`src/rtl/bcd_scan_display.sv`:
```
// rtl/bcd_scan_display.sv - scanned 4-digit common-anode seven-segment driver for a BCD counter chain
// Held digits are decoded per slot, with leading-zero blanking and a blank interval at each slot start.
module bcd_scan_display #(
   parameter int SCAN_DIV  = 50000,
   parameter int BLANK_CYC = 2,
   parameter int BLANK_LZ  = 1
) (
   input  logic        clk,
   input  logic        clrn,
   input  logic [15:0] bcd_in,
   input  logic [3:0]  dp_in,
   input  logic        hold,
   output logic [3:0]  an,
   output logic [6:0]  seg,
   output logic        dp_n,
   output logic        tick
);

   localparam int CW = $clog2(SCAN_DIV);
   localparam logic [CW-1:0] CNT_MAX   = CW'(SCAN_DIV - 1);
   localparam logic [CW-1:0] BLANK_END = CW'(BLANK_CYC);

   logic [CW-1:0] cnt;
   logic [1:0]    slot;
   logic [15:0]   hold_bcd;
   logic [3:0]    hold_dp;

   logic [3:0] zero;
   logic [3:0] lz;
   logic [3:0] digit;
   logic       blanked;
   logic [6:0] seg_dec;

   always_comb begin
      for (int i = 0; i < 4; i++) begin
         zero[i] = (hold_bcd[4*i +: 4] == 4'd0);
      end
      // a digit is leading only if it and every digit above it are zero; digit 0 always shows
      lz = 4'b0000;
      if (BLANK_LZ != 0) begin
         lz[3] = zero[3];
         lz[2] = zero[3] & zero[2];
         lz[1] = zero[3] & zero[2] & zero[1];
      end
      digit   = hold_bcd[{slot, 2'b00} +: 4];
      blanked = lz[slot];
      case (digit)
         4'd0:    seg_dec = 7'h40;
         4'd1:    seg_dec = 7'h79;
         4'd2:    seg_dec = 7'h24;
         4'd3:    seg_dec = 7'h30;
         4'd4:    seg_dec = 7'h19;
         4'd5:    seg_dec = 7'h12;
         4'd6:    seg_dec = 7'h02;
         4'd7:    seg_dec = 7'h78;
         4'd8:    seg_dec = 7'h00;
         4'd9:    seg_dec = 7'h10;
         default: seg_dec = 7'h3F;
      endcase
   end

   always_ff @(posedge clk) begin
      if (clrn) begin
         cnt      <= '0;
         slot     <= 2'd0;
         hold_bcd <= 16'h0000;
         hold_dp  <= 4'h0;
         an       <= 4'hF;
         seg      <= 7'h7F;
         dp_n     <= 1'b1;
         tick     <= 1'b0;
      end else begin
         if (!hold) begin
            hold_bcd <= bcd_in;
            hold_dp  <= dp_in;
         end
         tick <= (cnt == CNT_MAX);
         if (cnt == CNT_MAX) begin
            cnt  <= '0;
            slot <= slot + 2'd1;
         end else begin
            cnt <= cnt + 1'b1;
         end
         // all anodes off at the start of each slot so the previous digit cannot ghost
         if (cnt < BLANK_END) begin
            an   <= 4'hF;
            seg  <= 7'h7F;
            dp_n <= 1'b1;
         end else begin
            an   <= ~(4'b0001 << slot);
            seg  <= blanked ? 7'h7F : seg_dec;
            dp_n <= blanked | ~hold_dp[slot];
         end
      end
   end

endmodule

```
`config.mk`:
```
export PLATFORM = asap7
export DESIGN_NAME = bcd_scan_display
export DESIGN_NICKNAME = d
export VERILOG_FILES = /design/src/rtl/bcd_scan_display.sv
export SDC_FILE = /design/constraint.sdc
export NUM_CORES = 1
export LEC_CHECK = 0
export BUFFER_PORTS_ARGS = -buffer_cell BUFx4_ASAP7_75t_R
export CAP_MARGIN = 20
export CELL_PAD_IN_SITES_DETAIL_PLACEMENT = 0
export CELL_PAD_IN_SITES_GLOBAL_PLACEMENT = 1
export CORE_UTILIZATION = 46
export CORNER = BC
export CTS_CLUSTER_DIAMETER = 5
export DETAILED_ROUTE_END_ITERATION = 6
export GPL_ROUTABILITY_DRIVEN = 0
export PLACE_DENSITY_LB_ADDON = 0.05
export SETUP_SLACK_MARGIN = 5.0
export SLEW_MARGIN = 20
export SYNTH_ARGS = -nofsm -noshare
export SYNTH_HDL_FRONTEND = slang
export SYNTH_SLANG_ARGS = --single-unit
```
`constraint.sdc`:
```
# times in ps, capacitances in fF
create_clock -name clk -period 250 [get_ports clk]
set_input_delay 0 -clock clk [delete_from_list [all_inputs] [get_ports clk]]
set_output_delay 0 -clock clk [all_outputs]
set_load 0.5 [all_outputs]
```
==> results of run 1 <==
==> sequential cells by signal, summed over array words and instances, names as in the netlist <==
name / flops
cnt: 16
hold_dp: 4
tick: 1
dp_n: 1
hold_bcd: 16
an: 4
seg: 7
slot: 2
==> layout by cell type (no fill, tap or decap), types with 2 or more instances in the layout <==
cell type	synthesis	routed
AND3x1	14	14
XOR2x2	3	3
BUFx3	3	4
AND4x1	4	4
NAND2x1	40	40
OR4x2	2	2
BUFx2	9	49
AND5x1	2	2
AOI211x1	4	4
AO211x2	6	6
NOR2x1	4	4
OAI21x1	6	6
AND2x2	10	10
INVx1	22	22
OR5x1	2	2
OR2x2	8	8
OA211x2	25	25
BUFx4	0	35
DFFHQNx1	51	51
OR3x1	8	8
OA21x2	2	2
OR4x1	5	5
OR3x4	2	2
AO21x1	13	13
==> critical path, cell delays in order (launching register included) <==
cell      delay, ps
DFFHQNx1         53
OR5x2            48
OR3x2            34
OR5x1            38
XOR2x2           27
AND2x4           13
==> per-stage QoR <==
stage	instance area, sq um	worst slack [ps]	instances	util [%]	hold WS, ps
after detailed placement	39.6	30.0	343	54.7	13.8
after CTS	43.6	30.7	395	60.2	2.32
after floorplan	34.8	36.3	254	-	-5.27
final	43.6	27.6	395	60.2	3.16
after global placement	39.6	31.6	343	54.7	13.5
after global routing	43.6	24.3	395	60.2	0.238
==> area by class of cell <==
| cell class | instances | area [sq um] |
|---|---|---|
| Fill cell | 396 | 28.8 |
| Multi-Input combinational cell | 169 | 18.0 |
| Sequential cell | 51 | 14.9 |
| Timing Repair Buffer | 83 | 7.13 |
| Tap cell | 62 | 1.81 |
| Inverter | 22 | 0.962 |
| Clock buffer | 6 | 0.598 |
| Clock inverter | 2 | 0.175 |
==> synth_stat cells (all sizes together) <==
| cell | n |
|---|---|
| DFFHQN | 51 |
| AND2 | 11 |
| OAI22 | 1 |
| AOI211 | 4 |
| OR5 | 3 |
| XNOR2 | 1 |
| OR3 | 11 |
| OR4 | 7 |
| AOI21 | 1 |
| AO22 | 1 |
| NAND3 | 1 |
| NOR2 | 4 |
| AO211 | 6 |
| AO21 | 13 |
| INV | 22 |
| AND3 | 14 |
| NAND2 | 40 |
| BUF | 12 |
| OR2 | 8 |
| OA21 | 2 |
| XOR2 | 3 |
| AO221 | 1 |
| OAI21 | 6 |
| AND4 | 4 |
| OA211 | 25 |
| AND5 | 2 |
==> where the power goes <==
part | switching (mW) | total (mW) | internal [mW] | leakage, nW
logic | 0.0379 | 0.0997 | 0.0618 | 19.6
registers | 0.0121 | 0.334 | 0.322 | 7.85
clock network | 0.103 | 0.164 | 0.0611 | 0.576
total | 0.153 | 0.598 | 0.445 | 28.0
==> cells by family after synthesis <==
group,Yosys count,synth area share [%]
buf+inv,34,5.41
simple gates,105,28.1
compound gates,60,21.9
xor+xnor,4,1.85
flops,51,42.8
==> routing by layer <==
layer	track usage, %	vias up	wire, um
M7	0	-	0
M6	0	0	0
M5	1.84	0	16
M4	2.70	17	43
M3	12.0	81	248
M2	15.7	1296	255
M1	-	1045	-
==> worst min-delay path by stage <==
stage                     startpoint            to  slack (ps)  cells past startpoint
after floorplan                 clrn       slot[1]          -5                      1
after global placement          clrn       slot[1]          14                      2
after detailed placement        clrn       slot[1]          14                      2
after CTS                   dp_in[0]    hold_dp[0]           2                      4
after global routing       bcd_in[6]   hold_bcd[6]         0.2                      4
final                     bcd_in[10]  hold_bcd[10]           3                      4
==> repair_timing <==
item	in CTS	in global routing
setup buffers	0	0
hold buffers	44	0
hold endpoints to repair	23	0
==> impl_metrics.csv, run 1 <==
group,metric,value,unit
placed_design,port_buffers,35,
synthesis,avgSynthCellArea,0.137,sq um
setup_path,r2r-end,"cnt[12]",
floorplanning,initial_core_util,48.1,%
grt,grt_max_degree,41,
synthesis,synth_seq_cells,51,
setup_path,r2r_start,"cnt[1]",
timing,fin_crit_sh,89.0,%
clock_network,cts_resized,0,
timing,slew_headroom,72.4,%
clock_network,cts_sinks,51,
clock_network,insertion_delay,42,ps
synthesis,yosys-top-cells-area,"DFFHQNx1 43%, NAND2x1 10%, OA211x2 8.4%, AO211x2 4.0%, AND3x1 3.5%",
power_and_ir_drop,cellPowerDensity,13700,nW/um^2
synthesis,synthCells,254,
grt,overflow,0,
drt,antenna_left,0,
floorplanning,die_x,10.7,um
clock_network,h-tree-depth,2,
status,status,"finished, final reports clean",
setup_path,rr_worst_depth,5,
layout,fin_nets,355,
drt,vias,2439,
floorplanning,dieArea,114,sq um
setup_path,cp.arrival,258,ps
clock_network,cts_max_path_buffers,2,
clock_network,root_buffer,"BUFx2",
setup_path,start_kind,"flop",
power_and_ir_drop,irDropWorstVdd,4.06,mV
setup_path,reg2reg_slack,28,ps
synthesis,synth.cell_area,34.8,sq um
timing,slew_viol_final,0,
timing,worstMarginPinSlew,88.2,ps
setup_path,endpoint_kind,"flop",
synthesis,yosys_warnings,1,
setup_path,path_class,"reg -> reg",
timing,post-route-min-period,222,ps
drt,firstDrtPassIters,2,
grt,grt_pass1_vias,2317,
drt,drcViolationCount,0,
drt,drtIter0Drc,39,
setup_path,required,285,ps
floorplanning,row_count,31,
floorplanning,die_h,10.7,um
synthesis,yosys.area.top_type,"DFFHQNx1",
layout,syn_to_final_growth,25.3,%
drt,vias_per_cell,6.17,
synthesis,ys_seq_area_share,42.8,%
timing,skew,4.03,ps
synthesis,synth_top_area_share,42.8,%
clock_network,cts_tree,"done",
timing,finalSetupViolCount,0,
floorplanning,coreArea,72.3,sq um
timing,max_freq,4500,MHz
timing,rsz0062_at_grt,"no",
grt,grt_pass1_wl,978,um
power_and_ir_drop,leakagePower,28.0,nW
clock_network,clk_pin_slew,34,ps
setup_path,endpoint,"cnt[12]",
placed_design,dp_hpwl,403,um
hold_path,worst_hold_path_type,"in -> reg",
clock_network,cts-buffers-inserted,5,
setup_path,crit_fanout,6,
layout,drive_gt1_share,45.9,%
layout,diodes,0,
timing,fin_tns_setup,0,ps
grt,grt_usage,6.57,%
setup_path,worstSetupStartpoint,"cnt[1]",
power_and_ir_drop,total_power,598,uW
floorplanning,io_pins,36,
timing,hold_violations,0,
drt,avgRoutedWirePerCell,1.43,um
synthesis,syn-num-nets,277,
drt,routed_wl,564,um
flow_run,max_cap_viol_count,0,
synthesis,synth_cell_types,32,
Power figures use the tool's default switching activity.
==> inputs of run 2 (changes only) <==
--- a/config.mk
+++ b/config.mk
@@ -7,9 +7,7 @@
 export LEC_CHECK = 0
 export BUFFER_PORTS_ARGS = -buffer_cell BUFx4_ASAP7_75t_R
 export CAP_MARGIN = 20
-export CELL_PAD_IN_SITES_DETAIL_PLACEMENT = 0
-export CELL_PAD_IN_SITES_GLOBAL_PLACEMENT = 1
-export CORE_UTILIZATION = 46
+export CORE_UTILIZATION = 55
 export CORNER = BC
 export CTS_CLUSTER_DIAMETER = 5
 export DETAILED_ROUTE_END_ITERATION = 6
==> impl_metrics.csv, run 2 (same netlist as run 1, synthesis figures left out) <==
group,metric,value,unit
drt,dr_wl_m3,260,um
power_and_ir_drop,swShare,24.2,%
layout,diodes,0,
layout,reg.largest.list,"cnt (16), hold_bcd (16), seg (7)",
timing,holdWs,4.60,ps
clock_network,insertion_delay,41,ps
drt,routed_wl,564,um
power_and_ir_drop,combPwrFrac,16.9,%
floorplanning,die_x,9.95,um
clock_network,cts_setup_buffers,0,
layout,multi_input_area,18.0,sq um
hold_path,holdPathStages,4,
layout,drive_gt1_share,45.9,%
setup_path,required,284,ps
grt,grt_usage,7.44,%
layout,syn_to_final_growth,24.9,%
floorplanning,io_pins,36,
setup_path,cp.arrival,256,ps
drt,vias_per_cell,6.34,
clock_network,cts_sinks,51,
drt,drtIter0Drc,31,
floorplanning,dieArea,99.0,sq um
layout,post_layout_nonfiller_instances,391,
power_and_ir_drop,leakagePower,28.0,nW
timing,hold_violations,0,
power_and_ir_drop,power_frac_seq,56.5,%
drt,routed-wl-m4,43,um
setup_path,rr_worst_depth,5,
grt,grt_pass1_wl,969,um
power_and_ir_drop,irDropWorstVdd,5.67,mV
clock_network,cts-buffers-inserted,5,
clock_network,root_buffer,"BUFx2",
power_and_ir_drop,cellPowerDensity,13600,nW/um^2
floorplanning,die_h,9.95,um
drt,avgRoutedWirePerCell,1.44,um
drt,vias,2480,
layout,regArea,14.9,sq um
setup_path,start_kind,"flop",
power_and_ir_drop,switching_power,143,uW
setup_path,crit_fanout,6,
power_and_ir_drop,internal-power,449,uW
timing,slew_viol_final,0,
clock_network,cts_tree,"done",
grt,overflow,0,
layout,final_cell_mix,"51 x DFFHQNx1, 51 x BUFx2, 40 x NAND2x1",
timing,fin_tns_setup,0,ps
clock_network,cts_max_path_buffers,2,
status,status,"finished, final reports clean",
timing,skew,3.69,ps
timing,post-route-min-period,222,ps
setup_path,path_class,"reg -> reg",
placed_design,dp_hpwl,392,um
grt,grt_max_degree,41,
placed_design,port_buffers,35,
timing,fin_crit_sh,88.7,%
drt,drcViolationCount,0,
placed_design,dp_cells,339,
hold_path,worst_hold_path_type,"in -> reg",
power_and_ir_drop,p_clk_share,26.6,%
timing,worstMarginPinSlew,87.1,ps
layout,fin_nets,355,
drt,wl_m2,243,um
clock_network,h-tree-depth,2,
timing,slew_headroom,72.8,%
floorplanning,coreArea,61.7,sq um
drt,antenna_left,0,
drt,firstDrtPassIters,3,
drt,top_layer,"M5",
timing,rsz0062_at_grt,"no",
layout,num-fill-cells,325,
timing,max_freq,4510,MHz
grt,grt_pass1_vias,2237,
timing,finalSetupViolCount,0,
clock_network,clk_pin_slew,32,ps
floorplanning,row_count,29,
setup_path,endpoint_kind,"flop",
floorplanning,initial_core_util,56.3,%
flow_run,max_cap_viol_count,0,
==> run 2: power groups by stage <==
stage	Sequential [mW]	Clock (mW)	Combinational (mW)
final	0.334	0.158	0.100
after global routing	0.336	0.169	0.104
after CTS	0.334	0.161	0.0997
after detailed placement	0.346	0	0.0852
after global placement	0.346	0	0.0848
after floorplan	0.345	0	0.0627
==> run 2: path summary, 6_finish.rpt <==
path	from	to	slack, ps
setup / recovery	cnt[1]	cnt[12]	28
hold / removal	bcd_in[13]	hold_bcd[13]	5
setup reg to reg	cnt[1]	cnt[12]	28
hold reg to reg	cnt[0]	cnt[0]	48
==> run 2: final cells by class <==
class,instances,area share [%]
Tap cell,58,3.90
Multi-Input combinational cell,169,41.5
Inverter,22,2.22
Sequential cell,51,34.3
Timing Repair Buffer,83,16.4
Clock buffer,8,1.71
==> run 2: critical path, cell delays in order, from the launching register on <==
cell and delay, ps:
DFFHQNx1 52, OR5x2 48, OR3x2 34, OR5x1 38
XOR2x2 27, AND2x4 13
==> run 2: metrics by stage <==
stage	area, sq um	util, %	worst slack, ps	total power, mW
floorplan	34.8	-	36.3	0.407
global placement	39.5	63.9	31.9	0.431
detailed placement	39.5	63.9	29.4	0.431
CTS	43.4	70.3	29.9	0.595
global route	43.4	70.3	22.7	0.609
finish	43.4	70.3	28.3	0.592
==> run 2: metal layers <==
metal | global-route usage, % | vias up
M4 | 3.14 | 19
M1 | - | 1045
M3 | 14.0 | 82
M5 | 2.33 | 0
M7 | 0 | -
M6 | 0 | 0
M2 | 16.9 | 1334
==> run 2: repair_timing <==
action                                 in CTS  in global routing
hold buffers                               44                  0
endpoints found under the hold margin      22                  0
resized for setup                           0                  0
==> inputs of run 3 (changes only) <==
--- a/config.mk
+++ b/config.mk
@@ -9,6 +9,7 @@
 export CAP_MARGIN = 20
 export CORE_UTILIZATION = 55
 export CORNER = BC
+export CTS_BUF_LIST = BUFx8_ASAP7_75t_R BUFx16f_ASAP7_75t_R
 export CTS_CLUSTER_DIAMETER = 5
 export DETAILED_ROUTE_END_ITERATION = 6
 export GPL_ROUTABILITY_DRIVEN = 0
==> impl_metrics.csv, run 3 (same netlist as run 1, synthesis figures left out) <==
group,metric,value,unit
power_and_ir_drop,p_clk_share,30.5,%
clock_network,cts_sinks,51,
clock_network,root_buffer,"BUFx8",
power_and_ir_drop,irDropWorstVdd,4.04,mV
power_and_ir_drop,switching_power,148,uW
setup_path,cp.buffers_inverters,0,
drt,antenna_left,0,
floorplanning,io_pins,36,
layout,fin_nets,354,
layout,syn_to_final_growth,25.5,%
drt,vias_per_cell,6.28,
clock_network,cts_tree,"done",
timing,skew,1.83,ps
setup_path,reg2reg_slack,33,ps
placed_design,dp_hpwl,392,um
timing,worstMarginPinSlew,85.4,ps
clock_network,insertion_delay,37,ps
timing,rsz0062_at_grt,"no",
floorplanning,die_x,9.95,um
setup_path,cp.arrival,247,ps
timing,fin_crit_sh,86.8,%
setup_path,crit_slowest_cell,"DFFHQNx1",
drt,drtIter0Drc,45,
setup_path,start_kind,"flop",
timing,slew_viol_final,0,
power_and_ir_drop,swShare,23.6,%
setup_path,required,280,ps
timing,fin_tns_setup,0,ps
clock_network,cts-buffers-inserted,5,
setup_path,worstPathCellList,"OR5x2 > OR3x2 > OR5x1 > XOR2x2 > AND2x4",
drt,firstDrtPassIters,3,
clock_network,clk_pin_slew,13,ps
setup_path,max_stage_delay,48,ps
floorplanning,initial_core_util,56.3,%
power_and_ir_drop,combPwrFrac,15.9,%
placed_design,port_buffers,35,
grt,overflow,0,
timing,max_freq,4610,MHz
drt,avgRoutedWirePerCell,1.46,um
drt,vias,2449,
layout,reg.largest.list,"cnt (16), hold_bcd (16), seg (7)",
hold_path,worst_hold_path_type,"in -> reg",
layout,final_cell_mix,"51 x DFFHQNx1, 43 x BUFx2, 40 x NAND2x1",
drt,drcViolationCount,0,
floorplanning,die_h,9.95,um
clock_network,cts_resized,0,
layout,layout_commonest_cell,"DFFHQNx1",
drt,routed_wl,570,um
floorplanning,row_count,29,
setup_path,endpoint_kind,"flop",
setup_path,crit_fanout,6,
grt,grt_pass1_vias,2241,
timing,post-route-min-period,217,ps
setup_path,path_class,"reg -> reg",
layout,drive_gt1_share,45.2,%
power_and_ir_drop,internal-power,480,uW
clock_network,h-tree-depth,2,
power_and_ir_drop,cellPowerDensity,14400,nW/um^2
power_and_ir_drop,power_frac_seq,53.6,%
setup_path,crit_family,"simple AND/OR/NAND/NOR gates",
floorplanning,coreArea,61.7,sq um
layout,num-fill-cells,325,
timing,finalSetupViolCount,0,
grt,grt_max_degree,41,
timing,slew_headroom,73.3,%
timing,holdWs,1.15,ps
grt,grt_usage,7.47,%
floorplanning,dieArea,99.0,sq um
grt,grt_pass1_wl,975,um
flow_run,max_cap_viol_count,0,
status,status,"finished, final reports clean",
clock_network,cts_max_path_buffers,2,
layout,diodes,0,
power_and_ir_drop,leakagePower,28.2,nW
timing,hold_violations,0,
run 3: cell type report:
class,instances,area (sq um),share of cell area (%)
timing repair buffer,82,7.06,16.2
sequential,51,14.9,34.1
tap,58,1.69,3.88
inverter,22,0.962,2.21
clock inverter,3,0.146,0.334
multi-input combinational,169,18.0,41.3
clock buffer,5,0.875,2.01
run 3: metrics by stage:
stage	util, %	setup slack, ps	cell area (sq um)	total power, mW	instances
global route	70.6	27.7	43.6	0.644	390
floorplan	-	36.3	34.8	0.407	254
global placement	63.9	31.9	39.5	0.431	339
finish	70.6	33.0	43.6	0.628	390
detailed placement	63.9	29.4	39.5	0.431	339
CTS	70.6	34.1	43.6	0.631	390
run 3: what timing repair did:
| action | 4_1_cts | 5_1_grt |
|---|---|---|
| hold buffers | 43 | 0 |
| endpoints found under the hold margin | 22 | 0 |
| setup buffers | 0 | 0 |
run 3: worst min-delay path, delay by kind of cell:
kind	cells	cell delay (ps)
and+or+nand+nor	1	8
buffers and inverters	3	41
run 3: path summary, 6_finish.rpt:
path	depth (start not counted)	to	from
max	5	cnt[12]	cnt[1]
min	4	tick	clrn
max reg2reg	5	cnt[12]	cnt[1]
min reg2reg	1	cnt[0]	cnt[0]
run 3: power groups by stage:
stage	Clock, mW	Sequential [mW]	Combinational [mW]
after global placement	0	0.346	0.0848
after global routing	0.203	0.337	0.104
final	0.192	0.336	0.0998
after floorplan	0	0.345	0.0627
after CTS	0.195	0.336	0.0993
after detailed placement	0	0.346	0.0852
run 3: routing by layer:
| metal | vias to the layer above | GRT usage, % | routed length, um | share of wire, % |
|---|---|---|---|---|
| M1 | 1043 | - | - | - |
| M2 | 1303 | 17.1 | 248 | 44 |
| M3 | 84 | 14.1 | 261 | 46 |
| M4 | 19 | 2.77 | 40 | 7.0 |
| M5 | 0 | 2.67 | 20 | 3.5 |
| M6 | 0 | 0 | 0 | 0 |
| M7 | - | 0 | 0 | 0 |
